==> src/rtl/tp_pkg.sv <==
// Shared types and constants for the tiny-processor serial load path.
package tp_pkg;

   localparam int unsigned DATA_W  = 8;
   localparam int unsigned ADDR_W  = 4;
   localparam int unsigned FRAME_W = DATA_W + ADDR_W;
   localparam int unsigned FCNT_W  = 5;

   localparam logic [FCNT_W-1:0] FCNT_MAX = FCNT_W'(31);

   localparam logic [1:0] SEL_IDLE  = 2'b00;
   localparam logic [1:0] SEL_ILOAD = 2'b01;
   localparam logic [1:0] SEL_DLOAD = 2'b10;
   localparam logic [1:0] SEL_RUN   = 2'b11;

   typedef enum logic [1:0] {
      IDLE    = 2'd0,
      SHIFT_I = 2'd1,
      SHIFT_D = 2'd2,
      RUN     = 2'd3
   } state_t;

endpackage

==> src/rtl/frame_shifter.sv <==
// MSB-first frame shift register with a wrapping bit counter; latches each
// completed frame and flags it with a one-cycle frame_done.
module frame_shifter #(
   parameter int unsigned FRAME_W = 12
) (
   input  logic                       clk,
   input  logic                       rst,
   input  logic                       shift_en,
   input  logic                       clr,
   input  logic                       mosi,
   output logic                       last_bit_c,
   output logic [$clog2(FRAME_W)-1:0] bit_cnt,
   output logic                       frame_done,
   output logic [FRAME_W-1:0]         frame
);

   localparam int unsigned CNT_W = $clog2(FRAME_W);
   localparam logic [CNT_W-1:0] LAST = CNT_W'(FRAME_W - 1);

   logic [FRAME_W-1:0] sr_q;
   logic [CNT_W-1:0]   cnt_q;

   // last_bit_c must not depend on clr: the parent derives clr from it
   assign last_bit_c = shift_en && (cnt_q == LAST);
   assign bit_cnt    = cnt_q;

   always_ff @(posedge clk) begin
      if (rst) begin
         sr_q       <= '0;
         cnt_q      <= '0;
         frame_done <= 1'b0;
         frame      <= '0;
      end else begin
         frame_done <= last_bit_c;
         if (last_bit_c) begin
            frame <= {sr_q[FRAME_W-2:0], mosi};
         end
         if (clr) begin
            sr_q  <= '0;
            cnt_q <= '0;
         end else if (shift_en) begin
            sr_q  <= {sr_q[FRAME_W-2:0], mosi};
            cnt_q <= last_bit_c ? '0 : cnt_q + CNT_W'(1);
         end
      end
   end

endmodule

==> src/rtl/spi_load_ctrl.sv <==
// Serial load controller: select decode, counted 12-bit frame commit to the
// icache/dcache write ports. Define SPI_READBACK_EN for MISO readback of the
// overwritten cache word.
module spi_load_ctrl
   import tp_pkg::*;
#(
   parameter int unsigned DATA_W = tp_pkg::DATA_W,
   parameter int unsigned ADDR_W = tp_pkg::ADDR_W
) (
   input  logic                  clk,
   input  logic                  rst,
   input  logic [1:0]            sel_in,
   input  logic                  mosi_in,
   input  logic [DATA_W-1:0]     rd_data_in,
   input  logic                  proc_done_in,
   output logic [ADDR_W-1:0]     wr_addr_out,
   output logic [DATA_W-1:0]     wr_data_out,
   output logic                  icache_wen_out,
   output logic                  dcache_wen_out,
   output logic                  run_out,
   output logic                  busy_out,
   output logic [FCNT_W-1:0]     frame_cnt_out,
   output logic                  frame_err_out,
   output logic                  miso_out
);

   localparam int unsigned FRAME_W = DATA_W + ADDR_W;
   localparam int unsigned CNT_W   = $clog2(FRAME_W);

   state_t state_q, state_d;

   logic               shift_c;
   logic               leave_c;
   logic               enter_shift_c;
   logic               enter_run_c;
   logic               clr_c;
   logic               abort_c;
   logic               last_bit_c;
   logic [CNT_W-1:0]   bit_cnt;
   logic               frame_done;
   logic [FRAME_W-1:0] frame;

   // proc_done_in is polled by the master through the pins; no state depends on it
   logic unused_ok;
   assign unused_ok = proc_done_in;

   always_ff @(posedge clk) begin
      if (rst) state_q <= IDLE;
      else     state_q <= state_d;
   end

   // Every mode change passes through IDLE
   always_comb begin
      state_d = state_q;
      case (state_q)
         IDLE: begin
            case (sel_in)
               SEL_ILOAD: state_d = SHIFT_I;
               SEL_DLOAD: state_d = SHIFT_D;
               SEL_RUN:   state_d = RUN;
               default:   state_d = IDLE;
            endcase
         end
         SHIFT_I: if (sel_in != SEL_ILOAD) state_d = IDLE;
         SHIFT_D: if (sel_in != SEL_DLOAD) state_d = IDLE;
         RUN:     if (sel_in != SEL_RUN)   state_d = IDLE;
         default: state_d = IDLE;
      endcase
   end

   assign shift_c       = (state_q == SHIFT_I) || (state_q == SHIFT_D);
   assign leave_c       = shift_c && (state_d == IDLE);
   assign enter_shift_c = (state_q == IDLE) && ((state_d == SHIFT_I) || (state_d == SHIFT_D));
   assign enter_run_c   = (state_q == IDLE) && (state_d == RUN);
   // A bit sampled on the leaving cycle belongs to no frame unless it completes one
   assign clr_c         = enter_shift_c || (leave_c && !last_bit_c);
   assign abort_c       = leave_c && !last_bit_c && (bit_cnt != '0);

   frame_shifter #(
      .FRAME_W (FRAME_W)
   ) u_shifter (
      .clk        (clk),
      .rst        (rst),
      .shift_en   (shift_c),
      .clr        (clr_c),
      .mosi       (mosi_in),
      .last_bit_c (last_bit_c),
      .bit_cnt    (bit_cnt),
      .frame_done (frame_done),
      .frame      (frame)
   );

   assign wr_data_out = frame[FRAME_W-1:ADDR_W];
   assign wr_addr_out = frame[ADDR_W-1:0];

   always_ff @(posedge clk) begin
      if (rst) begin
         icache_wen_out <= 1'b0;
         dcache_wen_out <= 1'b0;
         run_out        <= 1'b0;
         busy_out       <= 1'b0;
         frame_cnt_out  <= '0;
         frame_err_out  <= 1'b0;
      end else begin
         icache_wen_out <= last_bit_c && (state_q == SHIFT_I);
         dcache_wen_out <= last_bit_c && (state_q == SHIFT_D);
         run_out        <= (state_d == RUN);
         busy_out       <= (state_d == SHIFT_I) || (state_d == SHIFT_D) || last_bit_c;
         if (enter_shift_c) begin
            frame_cnt_out <= '0;
         end else if (last_bit_c && (frame_cnt_out != FCNT_MAX)) begin
            frame_cnt_out <= frame_cnt_out + FCNT_W'(1);
         end
         if (enter_run_c) begin
            frame_err_out <= 1'b0;
         end else if (abort_c) begin
            frame_err_out <= 1'b1;
         end
      end
   end

`ifdef SPI_READBACK_EN
   // Old word captured on the commit cycle, replayed MSB-first from the
   // cycle after capture; zeros shift in behind it
   logic [DATA_W-1:0] shadow_q;

   always_ff @(posedge clk) begin
      if (rst) begin
         shadow_q <= '0;
      end else if (enter_shift_c) begin
         shadow_q <= '0;
      end else if (frame_done) begin
         shadow_q <= rd_data_in;
      end else if (shift_c) begin
         shadow_q <= {shadow_q[DATA_W-2:0], 1'b0};
      end
   end

   assign miso_out = shadow_q[DATA_W-1];
`else
   logic unused_rd_ok;
   assign unused_rd_ok = ^rd_data_in;
   assign miso_out     = 1'b0;
`endif

endmodule

==> config.mk <==
export PLATFORM = asap7
export DESIGN_NAME = spi_load_ctrl
export DESIGN_NICKNAME = d
export VERILOG_FILES = /design/src/rtl/tp_pkg.sv /design/src/rtl/frame_shifter.sv /design/src/rtl/spi_load_ctrl.sv
export SDC_FILE = /design/constraint.sdc
export NUM_CORES = 1
export LEC_CHECK = 0
export BUFFER_PORTS_ARGS = -buffer_cell BUFx2_ASAP7_75t_R
export CAP_MARGIN = 30
export CORE_MARGIN = 1
export CORE_UTILIZATION = 55
export CORNER = TC
export DETAILED_ROUTE_END_ITERATION = 10
export PLACE_DENSITY = 0.89
export SYNTH_ARGS = -nofsm -noshare
export SYNTH_HDL_FRONTEND = slang
export SYNTH_SLANG_ARGS = --single-unit
==> constraint.sdc <==
# times in ps, capacitances in fF
create_clock -name clk -period 329 [get_ports clk]
set_input_delay 32.9 -clock clk [delete_from_list [all_inputs] [get_ports clk]]
set_output_delay 32.9 -clock clk [all_outputs]
set_load 2 [all_outputs]
; Word level (Yosys, flattened, before mapping)
; Cells that the tools add are included.
[op_classes]
add_sub_neg = 2
eq_ne = 14
mux = 6
n_reduce_logical = 20
[op_table]
columns = op, count
row1 = 2-bit equality test (second input constant), 6
row2 = 1-bit logical AND, 9
row3 = 2-bit one-hot mux with 4 select lines, 1
row4 = 2-bit by 1-bit equality test with 1-bit output (second input constant), 3
row5 = 2-bit two-way mux, 3
row6 = 2-bit one-hot mux with 3 select lines, 1
row7 = 2-bit OR reduction, 3
row8 = 5-bit by 1-bit adder with 5-bit output (second input constant), 1
row9 = 5-bit != test (second input constant), 1
row10 = 4-bit by 1-bit adder with 4-bit output (second input constant), 1
row11 = 4-bit equality test (second input constant), 1
row12 = 2-bit logical NOT, 2
row13 = 1-bit logical OR, 4
row14 = 4-bit two-way mux, 1
row15 = 2-bit != test (second input constant), 2
row16 = 4-bit nonzero test, 1
row17 = 2-bit by 1-bit != test with 1-bit output (second input constant), 1
row18 = 1-bit logical NOT, 1
[totals]
reg_bits = 39
input_bits = 14
out_inout_bits = 23
word_cells = 52

; Logic depth before layout (Yosys ltp)
; Gate-level depths: netlist (run 1).
[logic_depth]
word_depth = 8
depth_mapped = 6
mapped_depth_nobuf = 4

; Cells and area by module
; A second synthesis (run 1) with hierarchy kept.
[hier_totals]
hier_cells = 198
area_unflattened_um2 = 27.046
[modules_own_cells]
columns = mod, n_inst, cells_each, area_per_inst_um2, seq_area_each_um2
row1 = frame_shifter, 1, 124, 17.890, 8.165
row2 = spi_load_ctrl, 1, 74, 9.156, 3.499

; Worst setup path after synthesis (run 1)
; OpenSTA, ideal clock, no wires.
[synth_path]
kind = reg-to-reg
from = reg state_q[0]
to = reg frame_cnt_out[3]
setup_time_ps = 6.8
arrival_time_ps = 237.1
required_ps = 322.2
slack_ps = 85.1
path_stages_with_launch = 6
path_buffers = 1
synth_period_minus_slack_ps = 243.9
path_cell_list = DFFHQNx1 -> BUFx6f -> XNOR2x1 -> OR5x1 -> OR3x1 -> OA211x2
[synth_via]
elab_chain_cells = 6
word_cells_on_any_way = 16
classes_between = eq/ne (5) / mux (4) / reduce/logical (7)
[synth_lines]
columns = item, line_no
row1 = from (decl), spi_load_ctrl.sv:30  ; state_t state_q, state_d;
row2 = from (signal assigned), spi_load_ctrl.sv:49  ; else state_q <= state_d;
row3 = 2-bit equality test (tied with other cells), spi_load_ctrl.sv:55  ; case (state_q)
row4 = 2-bit one-hot mux with 4 select lines, spi_load_ctrl.sv:55
row5 = 2-bit by 1-bit equality test with 1-bit output / 2-bit equality test (equally long branches), spi_load_ctrl.sv:73  ; assign enter_shift_c = (state_q == IDLE) && ((state_d == SHIFT_I) || (state_d == SHIFT_D));
row6 = 1-bit logical OR, spi_load_ctrl.sv:73
row7 = 1-bit logical AND, spi_load_ctrl.sv:73
row8 = 2-bit OR reduction (no line), -
row9 = to (signal assigned), spi_load_ctrl.sv:112  ; frame_cnt_out <= frame_cnt_out + FCNT_W'(1);
row10 = to (decl), spi_load_ctrl.sv:22  ; output logic [FCNT_W-1:0] frame_cnt_out,
; Parallel ways exist; a longest one is shown, timed or not.
; A chain may end at the register's enable or synchronous reset.

; Final worst setup path (run 1)
[layout_path]
from = reg state_q[0]
to = reg u_shifter.sr_q[3]
[layout_via]
elab_chain_cells = 7
word_cells_on_any_way = 20
classes_between = eq/ne (5) / mux (4) / reduce/logical (11)
[layout_lines]
columns = item, line_no
row1 = 2-bit equality test (tied with other cells), spi_load_ctrl.sv:55
row2 = 2-bit one-hot mux with 4 select lines / 1-bit logical OR (equally long branches), "spi_load_ctrl.sv:55, spi_load_ctrl.sv:71"
row3 = 2-bit by 1-bit equality test with 1-bit output (tied with other cells), spi_load_ctrl.sv:73
row4 = 1-bit logical OR (tied with other cells), spi_load_ctrl.sv:73
row5 = "1-bit logical AND, on equally long branches", "spi_load_ctrl.sv:73, spi_load_ctrl.sv:76"
row6 = 1-bit logical OR, spi_load_ctrl.sv:76  ; assign clr_c = enter_shift_c || (leave_c && !last_bit_c);
row7 = 2-bit OR reduction (no line), -
row8 = to (signal assigned), frame_shifter.sv:42  ; sr_q <= {sr_q[FRAME_W-2:0], mosi};
row9 = to (decl), frame_shifter.sv:20  ; logic [FRAME_W-1:0] sr_q;
; Parallel ways exist; a longest one is shown, timed or not.

==> impl_results.md, run 1 <==
* Status: complete, no violations
* Area of the multi-input gates at 11.0 um2
* PwrDens at 9190 nW/um2
* Commonest non-fill, non-tap cells in the layout: DFFHQNx1, BUFx2, INVx1
* CP peak stage delay at 87 ps
* Die Area at 75.3 um2
* Initial Util at about 57%
* CP Max Fanout at 16
* Endpoints failing hold at 0
* Final setup viols at 0
* Switch Pwr at 0.0687 mW
* Grt total ovfl at 0
* Filler cells at 229
* Final antenna diode count at 0
* Worst relative slew slack at 58.1%
* Crit start category: flip-flop
* Commonest non-fill, non-tap cell in the layout: DFFHQNx1
* Critical R2R Launch: state_q[0]
* RSZ-0062 raised after global routing: no
* Tot Pwr at 0.257 mW
* Vias in the first global route at 1,552
* Register Area at ~11 um2
* Gr usage total at under 10%
* Skew-Pair Late Insertion Delay at 53 ps
* Fmax at between 3 and 4 GHz
* Yosys reg bits at 39
* Fin crit period at 281 ps
* Max IR drop VDD at ~2.5 mV
* Fin crit share at between 80% and 90%
* Total routed wirelength at roughly 380 um
* Total of max-cap violations at 0
* DP Wirelength at 283 um
* Net count after synthesis at between 150 and 200
* Leak at 23.6 nW
* Overall die height at ~8.7 um
* Req. time, crit path at 368 ps
* Clock power frac at approximately 28%
* H-tree levels at 2
* Residual DRC at 0
* Ratio of cells with drive above 1 in the final layout at 28.3%
* Mapped cell area at about 25 um2
* Synth Instances at 183
* First-pass GRT wire length at 642 um
* Row count at 24
* Drt wl/cell at 1.47 um
* Clk buf depth at 2
* Post-DRT Antenna Nets at 0
* Critical Path Slowest Stage Cell: DFFHQNx1
* Worst-Margin Slew at 134 ps
* DRT Pass-1 Iters at 2
* Root cell of the clock tree: BUFx2
* Class of the worst hold path: primary input to flip-flop
* Core Region at 43.0 um2
* Final slew viol count at 0
* Via count at roughly 1,700
* Crit Path Class: flip-flop to flip-flop
* CP Cell Sequence: INVx1 -> OA211x2 -> OAI21x1 -> AND4x1
* Pin count of the biggest net entering global routing at 21
* Vias per cell at 6.38
* Synth-to-Final Area Change at 14.2%
* TritonCTS clock tree: done
* Internal power at around 0.19 mW
* Die X at 8.68 um
* Avg Cell Area, Syn at 0.134 um2
* Switching share of power at 26.7%
* Distinct cells, synth at 27
* GPL Wtd Cong at 0.483
* Top Ports at 37
* Sink Count at 39
* Crit path from: state_q[0]
* Sequential-to-total area share from yosys stat at a little under half
* Layout Nets at between 200 and 250
* TritonCTS buffer count at 5
* Crit. End Element: flip-flop
* TNS Setup at 0 ps
* Seq pwr share at 58.6%
* Worst Skew at ~5 ps
* Number of DRC markers in iteration 0 at 27
* HP Start: sel_in[0]
* Crit path arrival time at ~320 ps
* Ys Warns at 1
* Clock-pin slew of the registers on the worst-case setup and hold paths at 35 ps
* Combinational fraction of design power at 13.0%
* Port bufs at 26
-- registers in the layout, indices dropped and copies added (netlist names) --
register           count
u_shifter.frame       12
dcache_wen_out         1
frame_err_out          1
run_out                1
u_shifter.bit_cnt      4
u_shifter.sr_q        11
frame_cnt_out          5
busy_out               1
state_q                2
icache_wen_out         1
-- critical path, delay by kind of cell (launching register included) --
family | cells | cell delay [ps]
buf+inv | 1 | 30
compound gates | 2 | 101
flops | 1 | 87
simple gates | 1 | 46
-- through the flow --
stage	util (%)	hold WS (ps)	area, um2	cells	worst slack [ps]
3_5_place_dp	63.2	52.9	27.2	250	53.9
4_1_cts	64.8	1.58	27.9	258	50.1
5_1_grt	65.1	0.640	28.0	260	38.0
2_1_floorplan	-	35.0	24.5	183	85.1
3_3_place_gp	63.2	52.4	27.2	250	54.2
6_report	65.1	3.68	28.0	260	47.6
-- metal layers --
metal | track usage (%) | up-vias | wire, um
M2 | 13.2 | 879 | 143
M1 | - | 673 | -
M5 | 2.26 | 0 | 14
M7 | 0 | - | 0
M3 | 13.3 | 84 | 194
M4 | 2.76 | 24 | 29
M6 | 0 | 0 | 0
-- logic make-up (layout without fill, tap and decap cells) --
kind of cell              count (synthesis)  after routing  synth area share, %
xor gates and xnor gates                  4              4                 2.67
and+or+nand+nor                          68             68                 25.7
other                                     1              1                0.178
AOI/OAI and AO/OA                        32             32                 16.5
buffers and inverters                    39             68                 8.62
DFF                                      39             39                 46.3
-- final timing paths --
check                       endpoint  slack, ps  cells past startpoint
hold / removal               run_out          4                      2
setup reg to reg   u_shifter.sr_q[3]         48                      4
setup / recovery   u_shifter.sr_q[3]         48                      4
hold reg to reg   u_shifter.frame[6]         52                      1
-- power groups by stage --
stage | Combinational (mW) | Clock, mW | Sequential [mW]
after floorplan | 0.0306 | 0 | 0.156
after global placement | 0.0322 | 0 | 0.157
after detailed placement | 0.0328 | 0 | 0.157
after CTS | 0.0329 | 0.0736 | 0.151
after global routing | 0.0350 | 0.0769 | 0.151
final | 0.0334 | 0.0732 | 0.151
-- repair_timing --
| action | 4_1_cts | 5_1_grt |
|---|---|---|
| endpoints found under the hold margin | 0 | 2 |
| hold buffers | 0 | 2 |
| resized for setup | 0 | 0 |
| setup buffers | 0 | 0 |
-- cell type report --
type | count | area share, %
multi-input cells | 104 | 39.3
repair buffers | 30 | 7.91
inverters | 30 | 4.68
tie cells | 1 | 0.156
flip-flops and latches | 39 | 40.6
clock buffers | 8 | 2.39
well taps | 48 | 4.99
-- cell usage after synthesis --
cell | count | share of area (%)
BUFx6f | 2 | 1.2
AOI21x1 | 3 | 1.4
XNOR2x1 | 1 | 0.71
AND5x1 | 1 | 0.48
NAND2x1 | 23 | 8.2
TIELOx1 | 1 | 0.18
OA211x2 | 9 | 4.3
NAND2x2 | 1 | 0.59
OR2x2 | 2 | 0.71
DFFHQNx1 | 39 | 46
AND4x1 | 15 | 6.2
BUFx2 | 7 | 2.1
XNOR2x2 | 1 | 0.65
AO33x2 | 1 | 0.59
OR3x1 | 6 | 2.1
OR4x1 | 1 | 0.42
NOR2x1 | 3 | 1.1
AND2x2 | 3 | 1.1
OAI22x1 | 10 | 5.9
OAI21x1 | 3 | 1.4
OA21x2 | 2 | 0.83
INVx1 | 30 | 5.3
AO211x2 | 1 | 0.95
AND3x1 | 12 | 4.3
XOR2x2 | 2 | 1.3
OR5x1 | 1 | 0.48
AO21x1 | 3 | 1.1
(Power assumes the default switching activity.)
==> inputs of run 2 (changes only) <==
--- a/config.mk
+++ b/config.mk
@@ -8,10 +8,11 @@
 export BUFFER_PORTS_ARGS = -buffer_cell BUFx2_ASAP7_75t_R
 export CAP_MARGIN = 30
 export CORE_MARGIN = 1
-export CORE_UTILIZATION = 55
+export CORE_UTILIZATION = 57
 export CORNER = TC
+export CTS_BUF_LIST = BUFx8_ASAP7_75t_R
 export DETAILED_ROUTE_END_ITERATION = 10
-export PLACE_DENSITY = 0.89
+export PLACE_DENSITY = 0.92
 export SYNTH_ARGS = -nofsm -noshare
 export SYNTH_HDL_FRONTEND = slang
 export SYNTH_SLANG_ARGS = --single-unit
==> run 2 against run 1 <==
Die area shrank 2.7%; flip-flop and latch count did not move; combinational power barely moved; critical endpoint is now u_shifter.bit_cnt[1]; highest routed layer unchanged.
==> impl_results.md, run 2 (synthesis gave the netlist of run 1 again) <==
* Fin crit period at 276 ps (-5.90 ps)
* Port bufs at 26 (unchanged)
* Ratio of cells with drive above 1 in the final layout at 27.1% (-1.2 points)
* Clock power frac at 35.7% (+7.3 points)
* DRT Pass-1 Iters at 4 (+2)
* CP Max Fanout at 16 (unchanged)
* Post-CTS Setup Bufs at 0 (unchanged)
* Status: complete, no violations
* Layout Nets at 223 (-0.89%)
* Leak at 24.1 nW (+2.4%)
* RSZ-0062 raised after global routing: no
* Initial Util at 58.0% (+0.94 points)
* Clk buf depth at 2 (unchanged)
* Internal power at 0.215 mW (+14%)
* Max reg flops at 12 (unchanged)
* Vias per cell at 6.24 (-2.3%)
* Crit. End Element: flip-flop
* Commonest non-fill, non-tap cells in the layout: DFFHQNx1, INVx1, BUFx2
* Number of DRC markers in iteration 0 at 44 (+63%)
* Pin count of the biggest net entering global routing at 21 (unchanged)
* Biggest regs: u_shifter.frame (12), u_shifter.sr_q (11), frame_cnt_out (5)
* Commonest non-fill, non-tap cell in the layout: DFFHQNx1
* H-tree levels at 2 (unchanged)
* TNS Setup at 0 ps (unchanged)
* Hold_buf cts at 0 (unchanged)
* Fmax at 3.63 GHz (+2.1%)
* Combinational fraction of design power at 11.5% (-1.5 points)
* Crit path arrival time at 310 ps (-10 ps)
* Vias in the first global route at 1,535 (-1.1%)
* Placed Cells at 250 (unchanged)
* Sink Count at 39 (unchanged)
* Skew-Pair Late Insertion Delay at 47 ps (-6 ps)
* Die Area at 73.3 um2 (-2.7%)
* Overall die height at 8.56 um (-1.4%)
* Switch Pwr at 0.0734 mW (+6.8%)
* Worst relative slew slack at 58.5% (+0.48 points)
* Crit Path Class: flip-flop to flip-flop
* Max IR drop VDD at 2.94 mV (+19%)
* Drt wl/cell at 1.52 um (+3.9%)
* Via count at 1,610 (-3.0%)
* First-pass GRT wire length at 670 um (+4.4%)
* Endpoints failing hold at 0 (unchanged)
* Crit path from: state_q[1]
* Grt total ovfl at 0 (unchanged)
* Final slew viol count at 0 (unchanged)
* Residual DRC at 0 (unchanged)
* Row count at 24 (unchanged)
* Crit start category: flip-flop
* Fin crit share at 83.8% (-1.8 points)
* HP Start: sel_in[1]
* Final setup viols at 0 (unchanged)
* PwrDens at 10,200 nW/um2 (+11%)
* Final antenna diode count at 0 (unchanged)
* Worst-Margin Slew at 133 ps (-1.52 ps)
* Most flops, register: u_shifter.frame
* Critical R2R Launch: state_q[1]
* Req. time, crit path at 364 ps (-4 ps)
* TritonCTS clock tree: done
* Core Region at 42.3 um2 (-1.6%)
* TritonCTS buffer count at 5 (unchanged)
* Seq pwr share at 52.9% (-5.7 points)
* Gr usage total at 6.93% (+0.47 points)
* Post-DRT Antenna Nets at 0 (unchanged)
* Total of max-cap violations at 0 (unchanged)
* Class of the worst hold path: primary input to flip-flop
* Worst Skew at 2.17 ps (-2.75 ps)
* Total routed wirelength at 393 um (+3.1%)
* Switching share of power at 25.4% (-1.3 points)
* Top Ports at 37 (unchanged)
* Synth-to-Final Area Change at 15.2%
* DP Wirelength at 275 um (-2.9%)
* GPL Wtd Cong at 0.514 (+6.5%)
* # resized after CTS at 0 (unchanged)
* Fin cells at 258 (-0.77%)
* Root cell of the clock tree: BUFx8
* Clock-pin slew of the registers on the worst-case setup and hold paths at 16 ps (-19 ps)
* Die X at 8.56 um (-1.4%)
-- run 2: changes by cell type in the layout (fill, tap and decap cells not counted), sizes merged --
cell	previous run	this run
BUF	38	33
INV	30	33
-- run 2: path summary, 6_finish.rpt --
| kind | cells after the start | endpoint | slack, ps |
|---|---|---|---|
| min | 2 | run_out | 14 |
| max reg2reg | 4 | u_shifter.bit_cnt[1] | 53 |
| min reg2reg | 1 | u_shifter.frame[1] | 53 |
| max | 4 | u_shifter.bit_cnt[1] | 53 |
-- run 2: power by group through the flow --
stage                     Clock (mW)  Combinational [mW]  Sequential (mW)
final                          0.103              0.0331            0.153
after global placement             0              0.0324            0.157
after global routing           0.108              0.0346            0.153
after floorplan                    0              0.0306            0.156
after CTS                      0.104              0.0331            0.153
after detailed placement           0              0.0327            0.157
-- run 2: layout make-up --
type	instances	area (um2)
multi-input combinational	104	11.0
tap	48	1.40
fill	215	14.1
tie	1	0.0437
clock inverter	3	0.190
clock buffer	5	0.875
sequential	39	11.4
timing repair buffer	28	2.07
inverter	30	1.31
-- run 2: layer usage --
metal | global-route usage (%) | vias to the layer above | wire length [um]
M1 | - | 669 | -
M2 | 14.4 | 850 | 149
M3 | 13.9 | 73 | 200
M4 | 2.80 | 18 | 32
M5 | 2.53 | 0 | 11
M6 | 0 | 0 | 0
M7 | 0 | - | 0
-- run 2: metrics by stage --
stage	cell area, um2	hold slack [ps]	util, %	total power [mW]	setup slack [ps]
CTS	28.3	13.0	66.8	0.290	53.9
global route	28.3	13.7	66.8	0.295	45.3
detailed placement	27.2	52.9	64.3	0.190	53.3
finish	28.3	13.8	66.8	0.289	53.5
floorplan	24.5	35.0	-	0.186	85.1
global placement	27.2	52.4	64.3	0.190	53.9
-- run 2: worst max-delay path: stages (launching register included) --
cell and delay, ps:
DFFHQNx1 82, INVx1 30, OA211x2 45, OAI21x1 57, AND4x1 46
==> inputs of run 3 (changes only) <==
--- a/config.mk
+++ b/config.mk
@@ -8,11 +8,11 @@
 export BUFFER_PORTS_ARGS = -buffer_cell BUFx2_ASAP7_75t_R
 export CAP_MARGIN = 30
 export CORE_MARGIN = 1
-export CORE_UTILIZATION = 57
+export CORE_UTILIZATION = 51
 export CORNER = TC
 export CTS_BUF_LIST = BUFx8_ASAP7_75t_R
 export DETAILED_ROUTE_END_ITERATION = 10
-export PLACE_DENSITY = 0.92
+export PLACE_DENSITY = 0.87
 export SYNTH_ARGS = -nofsm -noshare
 export SYNTH_HDL_FRONTEND = slang
 export SYNTH_SLANG_ARGS = --single-unit
==> constraint.sdc (replaced) <==
# times in ps, capacitances in fF
create_clock -name clk -period 250 [get_ports clk]
set_input_delay 25 -clock clk [delete_from_list [all_inputs] [get_ports clk]]
set_output_delay 25 -clock clk [all_outputs]
set_load 2 [all_outputs]
==> run 3 against run 2 <==
Sequential power rose by 30%; largest cell class unchanged; global-route usage fell by 0.39 points; clock-buffer cell count rose by 1; largest power group unchanged; routed wire length did not move; critical path type unchanged; critical endpoint is now frame_cnt_out[3].
==> impl_results.md, run 3 (synthesis gave the netlist of run 1 again) <==
* Status: complete, no violations
* Crit. End Element: flip-flop
* Commonest non-fill, non-tap cells in the layout: DFFHQNx1, INVx1, BUFx2
* CP Max Fanout at 5 (-11)
* Final antenna diode count at 0 (unchanged)
* Die X at 8.94 um (+4.4%)
* Clk buf depth at 2 (unchanged)
* Vias per cell at 6.27 (+0.45%)
* Grt total ovfl at 0 (unchanged)
* Root cell of the clock tree: BUFx8
* TritonCTS buffer count at 5 (unchanged)
* Crit Path Class: flip-flop to flip-flop
* Row count at 25 (+4.2%)
* First-pass GRT wire length at 655 um (-2.2%)
* DP Wirelength at 286 um (+4.0%)
* Fmax at 4.07 GHz (+12%)
* Gr usage total at 6.54% (-0.39 points)
* Overall die height at 8.94 um (+4.4%)
* CP Cell Sequence: XNOR2x1 -> OR5x1 -> OR3x1 -> OA211x2
* TritonCTS clock tree: done
* Ratio of cells with drive above 1 in the final layout at 30.3% (+3.1 points)
* Port bufs at 26 (unchanged)
* Combinational fraction of design power at 12.6% (+1.1 points)
* Switch Pwr at 0.0967 mW (+32%)
* Filler cells at 253 (+18%)
* # resized after CTS at 0 (unchanged)
* Class of the worst hold path: primary input to flip-flop
* Post-Place Cell Area at 28.2 um2 (+3.6%)
* Top Ports at 37 (unchanged)
* Residual DRC at 0 (unchanged)
* Final setup viols at 0 (unchanged)
* PwrDens at 13,500 nW/um2 (+32%)
* Crit path arrival time at 289 ps (-21 ps)
* Final slew viol count at 0 (unchanged)
* H-tree levels at 2 (unchanged)
* Clock-pin slew of the registers on the worst-case setup and hold paths at 16 ps (about the same)
* DRT Pass-1 Iters at 2 (-2)
* GPL Wtd Cong at 0.477 (-7.2%)
* Via count at 1,680 (+4.3%)
* Critical Path Slowest Stage Cell: OR5x1
* Commonest non-fill, non-tap cell in the layout: DFFHQNx1
* Worst Skew at 2.69 ps (+0.515 ps)
* Skew-Pair Late Insertion Delay at 48 ps (about the same)
* Leak at 26.2 nW (+8.4%)
* Family with the most delay on the worst path: simple AND/OR/NAND/NOR gates
* TNS Setup at 0 ps (unchanged)
* Number of DRC markers in iteration 0 at 56 (+27%)
* Worst-Margin Slew at 75.6 ps (-57.1 ps)
* Total of max-cap violations at 0 (unchanged)
* CP bufs+invs at 0 (-1)
* Post-DRT Antenna Nets at 0 (unchanged)
* Initial Util at 53.0% (-4.9 points)
* Total routed wirelength at 393 um (unchanged)
* CP peak stage delay at 66 ps (-17 ps)
* RSZ-0062 raised after global routing: no
* Synth-to-Final Area Change at 19.7%
* Max IR drop VDD at 2.74 mV (-6.9%)
* Crit start category: flip-flop
* Seq pwr share at 50.3% (-2.6 points)
* Req. time, crit path at 293 ps (-70 ps)
* Die Area at 79.9 um2 (+9.0%)
* Final instance area at 29.4 um2 (+3.9%)
* Clock power frac at 37.1% (+1.4 points)
* Max reg flops at 12 (unchanged)
* Endpoints failing hold at 0 (unchanged)
* Biggest regs: u_shifter.frame (12), u_shifter.sr_q (11), frame_cnt_out (5)
* Layout Nets at 231 (+3.6%)
* Vias in the first global route at 1,588 (+3.5%)
* Pin count of the biggest net entering global routing at 21 (unchanged)
* Drt wl/cell at 1.47 um (-3.7%)
* Fin crit share at 98.3% (+15 points)
* Worst relative slew slack at 76.4% (+18 points)
* Most flops, register: u_shifter.frame
* Sink Count at 39 (unchanged)
* Internal power at 0.300 mW (+39%)
* Switching share of power at 24.4% (-1.0 points)
* Core Region at 46.3 um2 (+9.3%)
* Hold_buf cts at 0 (unchanged)
* Fin crit period at 246 ps (-29.8 ps)
* Post-CTS Setup Bufs at 0 (unchanged)
-- run 3: changes by cell type in the layout (fill, tap and decap cells not counted), sizes merged --
cell  delta
BUF      +9
INV      -1
-- run 3: final cells by class --
cell class                      count  area (um2)  share of cell area, %
Multi-Input combinational cell    104        11.0                   37.5
Clock buffer                        6        1.05                   3.57
Sequential cell                    39        11.4                   38.7
Tie cell                            1      0.0437                  0.149
Clock inverter                      2       0.131                  0.447
Inverter                           30        1.31                   4.47
Tap cell                           50        1.46                   4.96
Timing Repair Buffer               36        3.00                   10.2
-- run 3: layer usage --
layer	track usage (%)	wire, um
M7	0	0
M3	13.2	199
M5	3.08	21
M2	12.5	137
M4	3.25	33
M6	0	0
-- run 3: metrics by stage --
step	hold slack (ps)	util, %	worst slack, ps	instances	power (mW)
floorplan	27.1	-	6.15	183	0.245
global placement	52.2	60.9	7.89	260	0.255
detailed placement	52.9	60.9	6.84	260	0.255
CTS	6.22	63.5	5.57	268	0.398
global route	4.51	63.5	0.0846	268	0.407
finish	6.03	63.5	4.28	268	0.396
-- run 3: power by group through the flow --
| stage | clock, mW | sequential (mW) | combinational, mW |
|---|---|---|---|
| CTS | 0.148 | 0.199 | 0.0500 |
| finish | 0.147 | 0.199 | 0.0499 |
| detailed placement | 0 | 0.205 | 0.0498 |
| global route | 0.155 | 0.199 | 0.0526 |
| global placement | 0 | 0.205 | 0.0493 |
| floorplan | 0 | 0.205 | 0.0402 |
-- run 3: final timing paths --
check / startpoint / endpoint / slack (ps) / depth (start not counted)
setup / recovery: state_q[0] / frame_cnt_out[3] / 4 / 4
hold / removal: mosi_in / u_shifter.frame[0] / 6 / 2
setup reg to reg: state_q[0] / frame_cnt_out[3] / 4 / 4
hold reg to reg: u_shifter.frame[2] / u_shifter.frame[2] / 52 / 1
